File: src/rtl/combo_lock_param.sv
// ---------------------------------------------------------------------------
// combo_lock_param
//   Parametrised digit-entry combination lock. Each rising edge of enter
//   submits one digit, which is compared in order against CODE (first digit
//   in the most-significant slice). A complete correct code opens the lock
//   for UNLOCK_CYC cycles. MAX_FAIL consecutive wrong codes start a
//   LOCKOUT_CYC-cycle lockout. A partial entry with no new digit for
//   IDLE_CYC cycles is discarded.
//
// Ports
//   clk          in   clock, rising edge
//   reset        in   synchronous, active-low
//   enter        in   level; each 0->1 transition submits one digit
//   digit        in   digit value sampled on the enter edge
//   clear        in   abort the partial entry (no failure counted)
//   relock       in   end the unlocked window early
//   unlocked     out  correct code accepted, hold window active
//   locked_out   out  lockout active, all entry ignored
//   bad_code     out  one-cycle pulse per wrong complete code
//   digit_count  out  digits captured in the current attempt
//   fail_count   out  consecutive failed codes
// ---------------------------------------------------------------------------
module combo_lock_param #(
    parameter int                          DIGIT_W     = 4,
    parameter int                          CODE_LEN    = 4,
    parameter logic [CODE_LEN*DIGIT_W-1:0] CODE        = 16'h9979,
    parameter int                          MAX_FAIL    = 3,
    parameter int                          UNLOCK_CYC  = 500,
    parameter int                          LOCKOUT_CYC = 1000,
    parameter int                          IDLE_CYC    = 2000
) (
    input  logic                            clk,
    input  logic                            reset,
    input  logic                            enter,
    input  logic [DIGIT_W-1:0]              digit,
    input  logic                            clear,
    input  logic                            relock,
    output logic                            unlocked,
    output logic                            locked_out,
    output logic                            bad_code,
    output logic [$clog2(CODE_LEN+1)-1:0]   digit_count,
    output logic [$clog2(MAX_FAIL+1)-1:0]   fail_count
);

    localparam int DC_W   = $clog2(CODE_LEN + 1);
    localparam int FC_W   = $clog2(MAX_FAIL + 1);
    // One timer is shared by the three states; size it for the longest interval.
    localparam int T_MAX1 = (UNLOCK_CYC > LOCKOUT_CYC) ? UNLOCK_CYC : LOCKOUT_CYC;
    localparam int T_MAX  = (T_MAX1 > IDLE_CYC) ? T_MAX1 : IDLE_CYC;
    localparam int TMR_W  = $clog2(T_MAX + 1);

    typedef enum logic [1:0] {
        ST_ENTRY   = 2'd0,
        ST_OPEN    = 2'd1,
        ST_LOCKOUT = 2'd2
    } state_t;

    state_t            state_q, state_d;
    logic              enter_q;
    logic [DC_W-1:0]   dcnt_q, dcnt_d;
    logic [FC_W-1:0]   fcnt_q, fcnt_d;
    logic              match_q, match_d;
    logic [TMR_W-1:0]  tmr_q, tmr_d;
    logic              unlocked_q, unlocked_d;
    logic              locked_q, locked_d;
    logic              bad_q, bad_d;

    logic              enter_edge;
    logic              digit_ok;
    logic              match_new;

    // Expected digit for position idx; position 0 lives in the MS slice.
    function automatic logic [DIGIT_W-1:0] code_digit(input logic [DC_W-1:0] idx);
        int shift;
        shift = (CODE_LEN - 1 - int'(idx)) * DIGIT_W;
        return DIGIT_W'(CODE >> shift);
    endfunction

    // Edge detection runs in every state so an edge seen during OPEN or
    // LOCKOUT is consumed there and never replayed in ENTRY.
    assign enter_edge = enter & ~enter_q;
    assign digit_ok   = (digit == code_digit(dcnt_q));
    assign match_new  = match_q & digit_ok;

    always_comb begin
        state_d    = state_q;
        dcnt_d     = dcnt_q;
        fcnt_d     = fcnt_q;
        match_d    = match_q;
        tmr_d      = tmr_q;
        unlocked_d = unlocked_q;
        locked_d   = locked_q;
        bad_d      = 1'b0;

        case (state_q)
            ST_ENTRY: begin
                if (clear) begin
                    // clear beats a coincident edge: the digit is dropped
                    dcnt_d  = '0;
                    match_d = 1'b1;
                    tmr_d   = '0;
                end else if (enter_edge) begin
                    tmr_d = '0;
                    if (dcnt_q == DC_W'(CODE_LEN - 1)) begin
                        dcnt_d  = '0;
                        match_d = 1'b1;
                        if (match_new) begin
                            state_d    = ST_OPEN;
                            unlocked_d = 1'b1;
                            fcnt_d     = '0;
                        end else begin
                            bad_d = 1'b1;
                            if (fcnt_q == FC_W'(MAX_FAIL - 1)) begin
                                fcnt_d   = FC_W'(MAX_FAIL);
                                state_d  = ST_LOCKOUT;
                                locked_d = 1'b1;
                            end else begin
                                fcnt_d = fcnt_q + 1'b1;
                            end
                        end
                    end else begin
                        dcnt_d  = dcnt_q + 1'b1;
                        match_d = match_new;
                    end
                end else if (dcnt_q != '0) begin
                    // stale partial entry expires IDLE_CYC cycles after the last digit
                    if (tmr_q == TMR_W'(IDLE_CYC - 1)) begin
                        dcnt_d  = '0;
                        match_d = 1'b1;
                        tmr_d   = '0;
                    end else begin
                        tmr_d = tmr_q + 1'b1;
                    end
                end
            end

            ST_OPEN: begin
                if (relock || (tmr_q == TMR_W'(UNLOCK_CYC - 1))) begin
                    state_d    = ST_ENTRY;
                    unlocked_d = 1'b0;
                    tmr_d      = '0;
                end else begin
                    tmr_d = tmr_q + 1'b1;
                end
            end

            ST_LOCKOUT: begin
                if (tmr_q == TMR_W'(LOCKOUT_CYC - 1)) begin
                    state_d  = ST_ENTRY;
                    locked_d = 1'b0;
                    fcnt_d   = '0;
                    tmr_d    = '0;
                end else begin
                    tmr_d = tmr_q + 1'b1;
                end
            end

            default: begin
                state_d    = ST_ENTRY;
                dcnt_d     = '0;
                fcnt_d     = '0;
                match_d    = 1'b1;
                tmr_d      = '0;
                unlocked_d = 1'b0;
                locked_d   = 1'b0;
            end
        endcase
    end

    always_ff @(posedge clk) begin
        if (!reset) begin
            state_q    <= ST_ENTRY;
            enter_q    <= 1'b0;
            dcnt_q     <= '0;
            fcnt_q     <= '0;
            match_q    <= 1'b1;
            tmr_q      <= '0;
            unlocked_q <= 1'b0;
            locked_q   <= 1'b0;
            bad_q      <= 1'b0;
        end else begin
            state_q    <= state_d;
            enter_q    <= enter;
            dcnt_q     <= dcnt_d;
            fcnt_q     <= fcnt_d;
            match_q    <= match_d;
            tmr_q      <= tmr_d;
            unlocked_q <= unlocked_d;
            locked_q   <= locked_d;
            bad_q      <= bad_d;
        end
    end

    assign unlocked    = unlocked_q;
    assign locked_out  = locked_q;
    assign bad_code    = bad_q;
    assign digit_count = dcnt_q;
    assign fail_count  = fcnt_q;

endmodule

File: config.mk
export PLATFORM = asap7
export DESIGN_NAME = combo_lock_param
export DESIGN_NICKNAME = d
export VERILOG_FILES = /design/src/rtl/combo_lock_param.sv
export SDC_FILE = /design/constraint.sdc
export NUM_CORES = 1
export LEC_CHECK = 0
export ABC_AREA = 1
export BUFFER_PORTS_ARGS = -buffer_cell BUFx2_ASAP7_75t_R
export CORE_UTILIZATION = 60
export CORNER = TC
export CTS_CLUSTER_DIAMETER = 25
export DETAILED_ROUTE_END_ITERATION = 10
export GPL_ROUTABILITY_DRIVEN = 0
export PLACE_DENSITY = 0.82
export SYNTH_ARGS = -nofsm -noshare
export SYNTH_HDL_FRONTEND = slang
export SYNTH_SLANG_ARGS = --single-unit
File: constraint.sdc
# times in ps, capacitances in fF
create_clock -name clk -period 610 [get_ports clk]
set_clock_uncertainty 20 [all_clocks]
set_input_delay 122 -clock clk [delete_from_list [all_inputs] [get_ports clk]]
set_output_delay 122 -clock clk [all_outputs]
set_load 1 [all_outputs]
==> key figures, run 1 <==
Detailed routing
  • Via density: 6.10
  • Wl on M2: roughly 130 µm
  • WL M3: 191 µm
  • Wire length after detailed routing: around 370 µm
  • Drt pass-1 iters: 2
  • Via count: 1562
  • Residual DRC: 0
  • Final ANT Viol Nets: 0
  • Wire per inst: 1.45 µm
  • Routed M4 length: 31 µm
  • First DRT Iteration DRCs: 5

CTS
  • H-Tree Depth: 1
  • Clock Pin Slew Worst Setup and Hold Paths: 41 ps
  • CTS Hold Buffers Added: 0
  • Sinks on Clock Net: 23
  • CTS tree: done
  • CTS root buf: BUFx2
  • CTS Buffer Depth: 2
  • Worst-Skew Late Latency: 50 ps
  • Post-CTS Setup Inserts: 0
  • Num CTS Buffers: 3
  • Resize count post-CTS: 0

Worst setup path
  • Critical path fanouts, max: 10
  • Worst path max stage delay: 96 ps
  • CP Buf/Inv Count: 1
  • Worst path arrival time: 380 ps
  • Worst-path cell chain: NAND2x2 -> NOR3x2 -> NAND2x2 -> INVx1 -> OAI21x1 -> NOR2x2
  • CP Capture Type: flip-flop
  • Crit path max-delay family: simple AND/OR/NAND/NOR gates
  • Kind of critical path: flip-flop to flip-flop
  • Worst Setup SP: state_q[0]
  • R2r setup slk: 260 ps
  • Critical R2R Launch: state_q[0]
  • FF-to-FF path depth: 6
  • Crit start category: flip-flop
  • Max stage delay cell, worst path: OAI21x1
  • Critical path's most frequent cell: NAND2x2
  • CP Data Required Time: around 640 ps
  • FF-to-FF End: tmr_q[8]

Finish
  • Synth-to-Final Area Change: 8.91%
  • Share of cells above drive strength 1: just over 30%
  • Nets: 220
  • Ant. Diodes: 0

Timing
  • Hold WS: around 31 ps
  • Fin worst setup slack: 260 ps
  • Unrepaired setup endpoints after global routing: no
  • Final worst-path cycle share: between 50% and 60%
  • Max Fclk: 2860 MHz
  • Slew @ Worst Pin: 201 ps
  • Minimum clock period after layout: about 350 ps
  • Max-slew violations: 0
  • Final count of hold timing violations: 0
  • Max transition margin: 37.3%
  • Setup TNS: 0 ps
  • # setup viols final: 0

Pwr
  • Clk pwr share: 30.4%
  • P_leak: 22.4 nW
  • Switching Fraction: between 20 and 30%
  • Combinational power share: 16.0%
  • Sequential Power Share: ~54%
  • Worst vdd ir: 1.20 mV
  • Internal Pwr Total: just over 0.06 mW
  • Pwr dens: 3200 nW/µm²
  • Switch Pwr: about 0.024 mW

Placed design
  • HPWL after DPL: 321 µm
  • Setup WS pre-CTS: 225 ps
  • Port Buffer Count: 16

Yosys
  • Fraction of registers with async set or reset after synthesis: 0%
  • Ys flop type: DFFHQNx1
  • Yosys top cell by area: DFFHQNx1
  • Area share of the largest cell type after synthesis: 27.2%
  • Unique masters post-synth: 28
  • Mapped Avg Cell Area: 0.127 µm²
  • Commonest cells post-synth: DFFHQNx1 (23), INVx1 (23), NAND2x1 (23)
  • Synthesized net count: 204
  • Synth Instances: 195
  • Synth area leaders: DFFHQNx1 (27%), AOI21x1 (8.5%), NOR2x2 (8.3%)
  • Flops & latches, synth: 23
  • Post-Syn Area: 24.7 µm²
  • Synth warnings: 1
  • Post-synthesis sequential area ratio: between 20% and 30%

Global routing
  • Largest net degree at the start of global routing: 14
  • Gr usage total: 7.31%
  • Grt ovf: 0
  • Vias in the first global route: 1570
  • First-pass GRT wire length: 646 µm

Floorplan
  • Starting density of the core: a little over three fifths
  • Die span in y: 8.42 µm
  • Die Area: 70.8 µm²
  • Core ar.: 39.6 µm²
  • DIE WIDTH: 8.42 µm
  • Row count: 23
  • Ports: 17

Min path
  • Hold path start: unlocked
  • Worst min path class: flip-flop to flip-flop
  • Hold EP: unlocked
  • Hold Path Cell Cnt: 1

Run
  • Max-cap violations: 0

Status
  • Outcome: complete, no violations
==> layout by cell type, fill, tap and decap left out <==
| cell type | synthesis | routed |
|---|---|---|
| OR4x1 | 1 | 1 |
| NAND3x1 | 7 | 7 |
| BUFx10 | 0 | 1 |
| AO21x1 | 5 | 5 |
| XNOR2x2 | 2 | 2 |
| NOR3x2 | 1 | 1 |
| NAND2x2 | 4 | 4 |
| AND3x1 | 4 | 4 |
| DFFHQNx1 | 23 | 23 |
| NOR2x1 | 22 | 22 |
| XOR2x2 | 7 | 7 |
| NAND2x1 | 23 | 23 |
| OAI21x1 | 9 | 9 |
| AOI211x1 | 1 | 1 |
| OR3x1 | 3 | 3 |
| AND2x2 | 7 | 7 |
| BUFx2 | 0 | 19 |
| INVx4 | 2 | 2 |
| AOI21x1 | 18 | 18 |
| OR2x2 | 1 | 1 |
| NOR2x2 | 14 | 14 |
| OR5x1 | 1 | 1 |
| OA21x2 | 2 | 2 |
| AO22x1 | 1 | 1 |
| NOR3x1 | 5 | 5 |
| INVx2 | 4 | 4 |
| INVx1 | 23 | 23 |
==> flip-flops by register name, summed over array words and instances, names as in the netlist <==
register,cells
bad_code,1
digit_count,3
enter_q,1
fail_count,2
locked_out,1
match_q,1
state_q,2
tmr_q,11
unlocked,1
==> how the worst max path moves through the flow <==
| stage | cells after the start | to | slack, ps |
|---|---|---|---|
| 2_1_floorplan | 7 | tmr_q[0] | 297 |
| 3_3_place_gp | 7 | tmr_q[7] | 233 |
| 3_5_place_dp | 7 | tmr_q[8] | 225 |
| 4_1_cts | 6 | tmr_q[8] | 261 |
| 5_1_grt | 6 | tmr_q[8] | 247 |
| 6_report | 6 | tmr_q[8] | 260 |
==> metal layers <==
layer  part of all wire [%]  GRT usage [%]  vias to the layer above
M6                        0              0                        0
M4                      8.3           1.62                       13
M1                        -              -                      642
M7                        0              0                        -
M5                      4.0           2.90                        0
M3                       51           15.3                       78
M2                       36           15.6                      829
==> power by group through the flow <==
stage	Sequential, mW	Clock, mW	Combinational, mW
detailed placement	0.0483	0	0.0138
global placement	0.0483	0	0.0135
global route	0.0463	0.0275	0.0144
CTS	0.0463	0.0263	0.0138
finish	0.0463	0.0262	0.0138
floorplan	0.0479	0	0.0130
==> area by class of cell <==
type | count | area (µm²)
Clock buffer | 4 | 0.423
Timing Repair Buffer | 16 | 1.17
Multi-Input combinational cell | 138 | 15.8
Inverter | 29 | 1.41
Tap cell | 46 | 1.34
Sequential cell | 23 | 6.71
Fill cell | 212 | 12.7
==> metrics by stage <==
| step | power [mW] | cells | area (µm²) | utilization, % |
|---|---|---|---|---|
| after floorplan | 0.0610 | 195 | 24.7 | - |
| after global placement | 0.0618 | 252 | 26.5 | 66.9 |
| after detailed placement | 0.0621 | 252 | 26.5 | 66.9 |
| after CTS | 0.0864 | 256 | 26.9 | 68.0 |
| after global routing | 0.0882 | 256 | 26.9 | 68.0 |
| final | 0.0862 | 256 | 26.9 | 68.0 |
==> logic make-up after synthesis <==
| kind of cell | share of synthesized area (%) |
|---|---|
| AOI/OAI and AO/OA | 16.6 |
| xor gates and xnor gates | 5.84 |
| buffers and inverters | 8.68 |
| DFF | 27.2 |
| and+or+nand+nor | 41.7 |
Power figures use the tool's default switching activity.
==> inputs of run 2 (changes only) <==
--- a/config.mk
+++ b/config.mk
@@ -7,12 +7,12 @@
 export LEC_CHECK = 0
 export ABC_AREA = 1
 export BUFFER_PORTS_ARGS = -buffer_cell BUFx2_ASAP7_75t_R
-export CORE_UTILIZATION = 60
+export CORE_UTILIZATION = 54
 export CORNER = TC
 export CTS_CLUSTER_DIAMETER = 25
 export DETAILED_ROUTE_END_ITERATION = 10
 export GPL_ROUTABILITY_DRIVEN = 0
-export PLACE_DENSITY = 0.82
+export PLACE_DENSITY = 0.78
 export SYNTH_ARGS = -nofsm -noshare
 export SYNTH_HDL_FRONTEND = slang
 export SYNTH_SLANG_ARGS = --single-unit
==> constraint.sdc (replaced) <==
# times in ps, capacitances in fF
create_clock -name clk -period 320 [get_ports clk]
set_clock_uncertainty 20 [all_clocks]
set_input_delay 64 -clock clk [delete_from_list [all_inputs] [get_ports clk]]
set_output_delay 64 -clock clk [all_outputs]
set_load 1 [all_outputs]
==> run 2 against run 1 <==
Effect of this change:
- final area up 1.6%
- total power rose by 79%
- largest power group unchanged
- largest cell class unchanged
- non-clock buffer count grew 5
- fmax is 15% higher
- core utilization down 5.0 points
==> key figures, run 2 (synthesized netlist as in run 1, its figures left out) <==
Worst setup path
  • CP Data Required Time: 337 ps
  • Critical path fanouts, max: 10
  • Max stage delay cell, worst path: DFFHQNx1
  • Levels on crit path: 9
  • Crit path max-delay family: simple AND/OR/NAND/NOR gates
  • Worst-path cell chain: NOR2x2 -> NAND2x1 -> INVx1 -> NAND2x1 -> OAI21x1 -> NAND2x2 -> OAI21x1 -> BUFx6f -> NOR2x2
  • Kind of critical path: flip-flop to flip-flop
  • Crit start category: flip-flop
  • Worst path max stage delay: between 70 and 80 ps
  • CP Buf/Inv Count: 2
  • CP Capture Type: flip-flop
  • Worst path arrival time: 323 ps
  • FF-to-FF path depth: 9

Placed design
  • Placed inst area: between 20 and 30 µm²
  • HPWL after DPL: 308 µm
  • Port Buffer Count: 16
  • Setup WS pre-CTS: 20.0 ps

Detailed routing
  • Wire length after detailed routing: 361 µm
  • Wire per inst: 1.37 µm
  • Residual DRC: 0
  • Final ANT Viol Nets: 0
  • First DRT Iteration DRCs: 12
  • Via count: 1545
  • Drt pass-1 iters: 3
  • Via density: 5.87

Finish
  • Synth-to-Final Area Change: 10.6%
  • Max reg flops: 11
  • Nets: 225
  • Share of cells above drive strength 1: between 30 and 40%
  • Ant. Diodes: 0
  • Fin area: 27.3 µm²
  • Biggest register: tmr_q
  • Commonest cells after routing, fill and taps aside: INVx1 (23), NAND2x1 (23), DFFHQNx1 (23), NOR2x1 (22), BUFx2 (20)

Min path
  • Hold Path Cell Cnt: 2
  • Worst min path class: primary input to flip-flop

CTS
  • Worst-Skew Late Latency: 50 ps
  • Sinks on Clock Net: 23
  • Num CTS Buffers: 3
  • CTS tree: done
  • Clock Pin Slew Worst Setup and Hold Paths: slightly above 40 ps
  • Resize count post-CTS: 0
  • Post-CTS Setup Inserts: 0
  • H-Tree Depth: 1
  • CTS root buf: BUFx2
  • CTS Hold Buffers Added: 0
  • CTS Buffer Depth: 2

Global routing
  • Vias in the first global route: 1540
  • First-pass GRT wire length: 630 µm
  • Largest net degree at the start of global routing: 13
  • Grt ovf: 0
  • Gr usage total: 6.24%

Timing
  • Final worst-path cycle share: 95.4%
  • Unrepaired setup endpoints after global routing: no
  • Max Fclk: 3270 MHz
  • Fin worst setup slack: 14.6 ps
  • Max transition margin: 67.8%
  • Setup TNS: 0 ps
  • # setup viols final: 0
  • Hold WS: just under 10 ps
  • Minimum clock period after layout: 305 ps
  • Slew @ Worst Pin: 103 ps
  • Final count of hold timing violations: 0
  • Max-slew violations: 0

Pwr
  • Pwr dens: between 5000 and 6000 nW/µm²
  • Tot Pwr: ~0.15 mW
  • Worst vdd ir: 1.79 mV
  • P_leak: between 20 and 25 nW

Run
  • Max-cap violations: 0

Status
  • Outcome: complete, no violations

Floorplan
  • Starting density of the core: a little under three fifths
  • Ports: 17
  • Die Area: 76.8 µm²
  • Die span in y: 8.76 µm
  • Row count: 24
  • DIE WIDTH: around 9 µm
  • Core ar.: between 40 and 50 µm²
-- run 2: changes by cell type in the layout (fill, tap and decap cells not counted) --
cell	before	now
BUFx3	0	4
BUFx10	1	0
BUFx2	19	20
BUFx6f	0	1
-- run 2: final cells by class --
cell class / instances / area (µm²)
Sequential cell: 23 / 6.71
Clock buffer: 4 / 0.292
Inverter: 29 / 1.41
Timing Repair Buffer: 21 / 1.66
Multi-Input combinational cell: 138 / 15.8
Fill cell: 236 / 16.1
Tap cell: 48 / 1.40
-- run 2: routing by layer --
metal	track usage [%]	wire [µm]
M3	12.7	179
M7	0	0
M6	0	0
M5	2.53	13
M2	13.3	142
M4	1.66	25
-- run 2: power by group --
group / total [mW] / switching [mW] / internal (mW) / leakage, nW
sequential: 0.0882 / 0.00216 / 0.0860 / 5.05
clock: 0.0392 / 0.0264 / 0.0128 / 0.273
combinational: 0.0269 / 0.0163 / 0.0106 / 17.9
-- run 2: worst paths after layout --
kind | startpoint | endpoint | slack, ps
worst max-delay path | tmr_q[0] | tmr_q[8] | 15
worst min-delay path | enter | enter_q | 10
worst max register to register | tmr_q[0] | tmr_q[8] | 15
worst min register to register | unlocked | unlocked | 31
-- run 2: worst register-to-register path, stage delays in order, from the launching register on --
cell,delay (ps)
DFFHQNx1,78
NOR2x2,33
NAND2x1,26
INVx1,19
NAND2x1,18
OAI21x1,18
NAND2x2,19
OAI21x1,13
BUFx6f,31
NOR2x2,16
-- run 2: metrics by stage --
step | std cells | util, %
after global routing | 263 | 63.0
after global placement | 259 | 62.3
after floorplan | 195 | -
final | 263 | 63.0
after CTS | 263 | 63.0
after detailed placement | 259 | 62.3
==> inputs of run 3 (changes only) <==
--- a/config.mk
+++ b/config.mk
@@ -7,12 +7,13 @@
 export LEC_CHECK = 0
 export ABC_AREA = 1
 export BUFFER_PORTS_ARGS = -buffer_cell BUFx2_ASAP7_75t_R
-export CORE_UTILIZATION = 54
+export CORE_UTILIZATION = 45
 export CORNER = TC
 export CTS_CLUSTER_DIAMETER = 25
 export DETAILED_ROUTE_END_ITERATION = 10
 export GPL_ROUTABILITY_DRIVEN = 0
-export PLACE_DENSITY = 0.78
+export PLACE_DENSITY = 0.67
+export REMOVE_ABC_BUFFERS = 1
 export SYNTH_ARGS = -nofsm -noshare
 export SYNTH_HDL_FRONTEND = slang
 export SYNTH_SLANG_ARGS = --single-unit
==> run 3 against run 2 <==
Effect of this change:
- clock power up 76%
- final cell count up 3.4%
- total power up 20%
- sequential share of layout area down 0.70 points
- core utilization down 10 points
- die area up 15%
- clock-buffer cell count unchanged
- first-iteration DRC count up 33%
- via count down 4.9%
- final area up 2.9%
- combinational power up 3%
==> key figures, run 3 (synthesized netlist as in run 1, its figures left out) <==
Placed design
  • Port Buffer Count: 16
  • HPWL after DPL: 296 µm
  • Setup WS pre-CTS: between 20 and 30 ps
  • Placed inst area: 27.5 µm²

Pwr
  • Tot Pwr: roughly 0.18 mW
  • Pwr dens: 6570 nW/µm²
  • P_leak: 24.4 nW
  • Worst vdd ir: 2.01 mV

Worst setup path
  • Max stage delay cell, worst path: DFFHQNx1
  • Worst path max stage delay: 96 ps
  • CP Capture Type: flip-flop
  • CP Data Required Time: 337 ps
  • Critical path fanouts, max: 8
  • Kind of critical path: flip-flop to flip-flop
  • Crit start category: flip-flop
  • Worst path arrival time: 316 ps
  • Worst-path cell chain: AND3x1 -> AOI21x1 -> NAND2x1 -> XNOR2x2 -> NOR2x2

Finish
  • Nets: 228
  • Commonest cells after routing, fill and taps aside: INVx1 (23), NAND2x1 (23), DFFHQNx1 (23), NOR2x1 (22), BUFx2 (19)
  • Biggest register: tmr_q
  • Fill cells: 304
  • Max reg flops: 11
  • Ant. Diodes: 0
  • Multi-input gate area: 15.8 µm²
  • Share of cells above drive strength 1: 33.0%
  • Fin area: 28.1 µm²
  • Synth-to-Final Area Change: 13.9%
  • Reg area: 6.71 µm²

Timing
  • Setup TNS: 0 ps
  • Fin worst setup slack: about 21 ps
  • Minimum clock period after layout: 299 ps
  • Final worst-path cycle share: 93.5%
  • Final count of hold timing violations: 0
  • Max Fclk: 3340 MHz
  • Unrepaired setup endpoints after global routing: no
  • Slew @ Worst Pin: 102 ps
  • Max-slew violations: 0
  • # setup viols final: 0
  • Max transition margin: a little under 70%
  • Hold WS: 6.58 ps

CTS
  • CTS root buf: BUFx2
  • H-Tree Depth: 1
  • CTS tree: done
  • Post-CTS Setup Inserts: 0
  • Num CTS Buffers: 3
  • Resize count post-CTS: 0
  • CTS Hold Buffers Added: 0
  • Clock Pin Slew Worst Setup and Hold Paths: 46 ps
  • Worst-Skew Late Latency: 52 ps
  • Sinks on Clock Net: 23
  • CTS Buffer Depth: 2

Floorplan
  • Die span in y: around 9.4 µm
  • Core ar.: 53.5 µm²
  • DIE WIDTH: 9.41 µm
  • Row count: 27
  • Die Area: 88.5 µm²
  • Starting density of the core: 46.1%
  • Ports: 17

Detailed routing
  • Via count: approximately 1500
  • Routed M4 length: 18 µm
  • Final ANT Viol Nets: 0
  • Wire length after detailed routing: 343 µm
  • Residual DRC: 0
  • Via density: 5.40
  • First DRT Iteration DRCs: 16
  • WL M3: 155 µm
  • Wire per inst: 1.26 µm
  • Wl on M2: 156 µm
  • Drt pass-1 iters: 2

Global routing
  • Largest net degree at the start of global routing: 15
  • Grt ovf: 0
  • First-pass GRT wire length: 622 µm
  • Vias in the first global route: 1528
  • Gr usage total: 5.41%

Min path
  • Worst min path class: primary input to flip-flop

Status
  • Outcome: complete, no violations

Run
  • Max-cap violations: 0
-- run 3: cell count changes in the layout (fill, tap and decap cells not counted), sizes merged --
cell  before  now
BUF       25   28
-- run 3: where the power goes --
group,total (mW),internal (mW),switching (mW)
logic,0.0277,0.0110,0.0167
registers,0.0878,0.0860,0.00186
clock network,0.0691,0.0406,0.0285
-- run 3: final timing paths --
kind / to / slack (ps) / cells after the start / startpoint
max: tmr_q[10] / 21 / 5 / digit_count[2]
min: enter_q / 7 / 2 / enter
max reg2reg: tmr_q[10] / 21 / 5 / digit_count[2]
min reg2reg: locked_out / 31 / 1 / locked_out
-- run 3: layout make-up --
cell class,count,share of cell area (%)
multi-input combinational,138,56.4
sequential,23,23.8
timing repair buffer,24,6.84
tap,54,5.60
inverter,29,5.03
clock buffer,4,2.33
-- run 3: through the flow --
stage,cells,utilization [%]
after floorplan,190,-
after global placement,268,51.3
after detailed placement,268,51.3
after CTS,272,52.5
after global routing,272,52.5
final,272,52.5
-- run 3: metal layers --
metal | up-vias | GRT usage (%) | share of wire (%)
M1 | 658 | - | -
M2 | 760 | 12.6 | 45
M3 | 39 | 10.3 | 45
M4 | 13 | 1.12 | 5.2
M5 | 0 | 2.29 | 3.5
M6 | 0 | 0 | 0
M7 | - | 0 | 0
-- run 3: worst max-delay path, delay by kind of cell (launching register included) --
| kind | cells | cell delay [ps] |
|---|---|---|
| flops | 1 | 96 |
| simple gates | 3 | 89 |
| xor+xnor | 1 | 42 |
| compound gates | 1 | 34 |
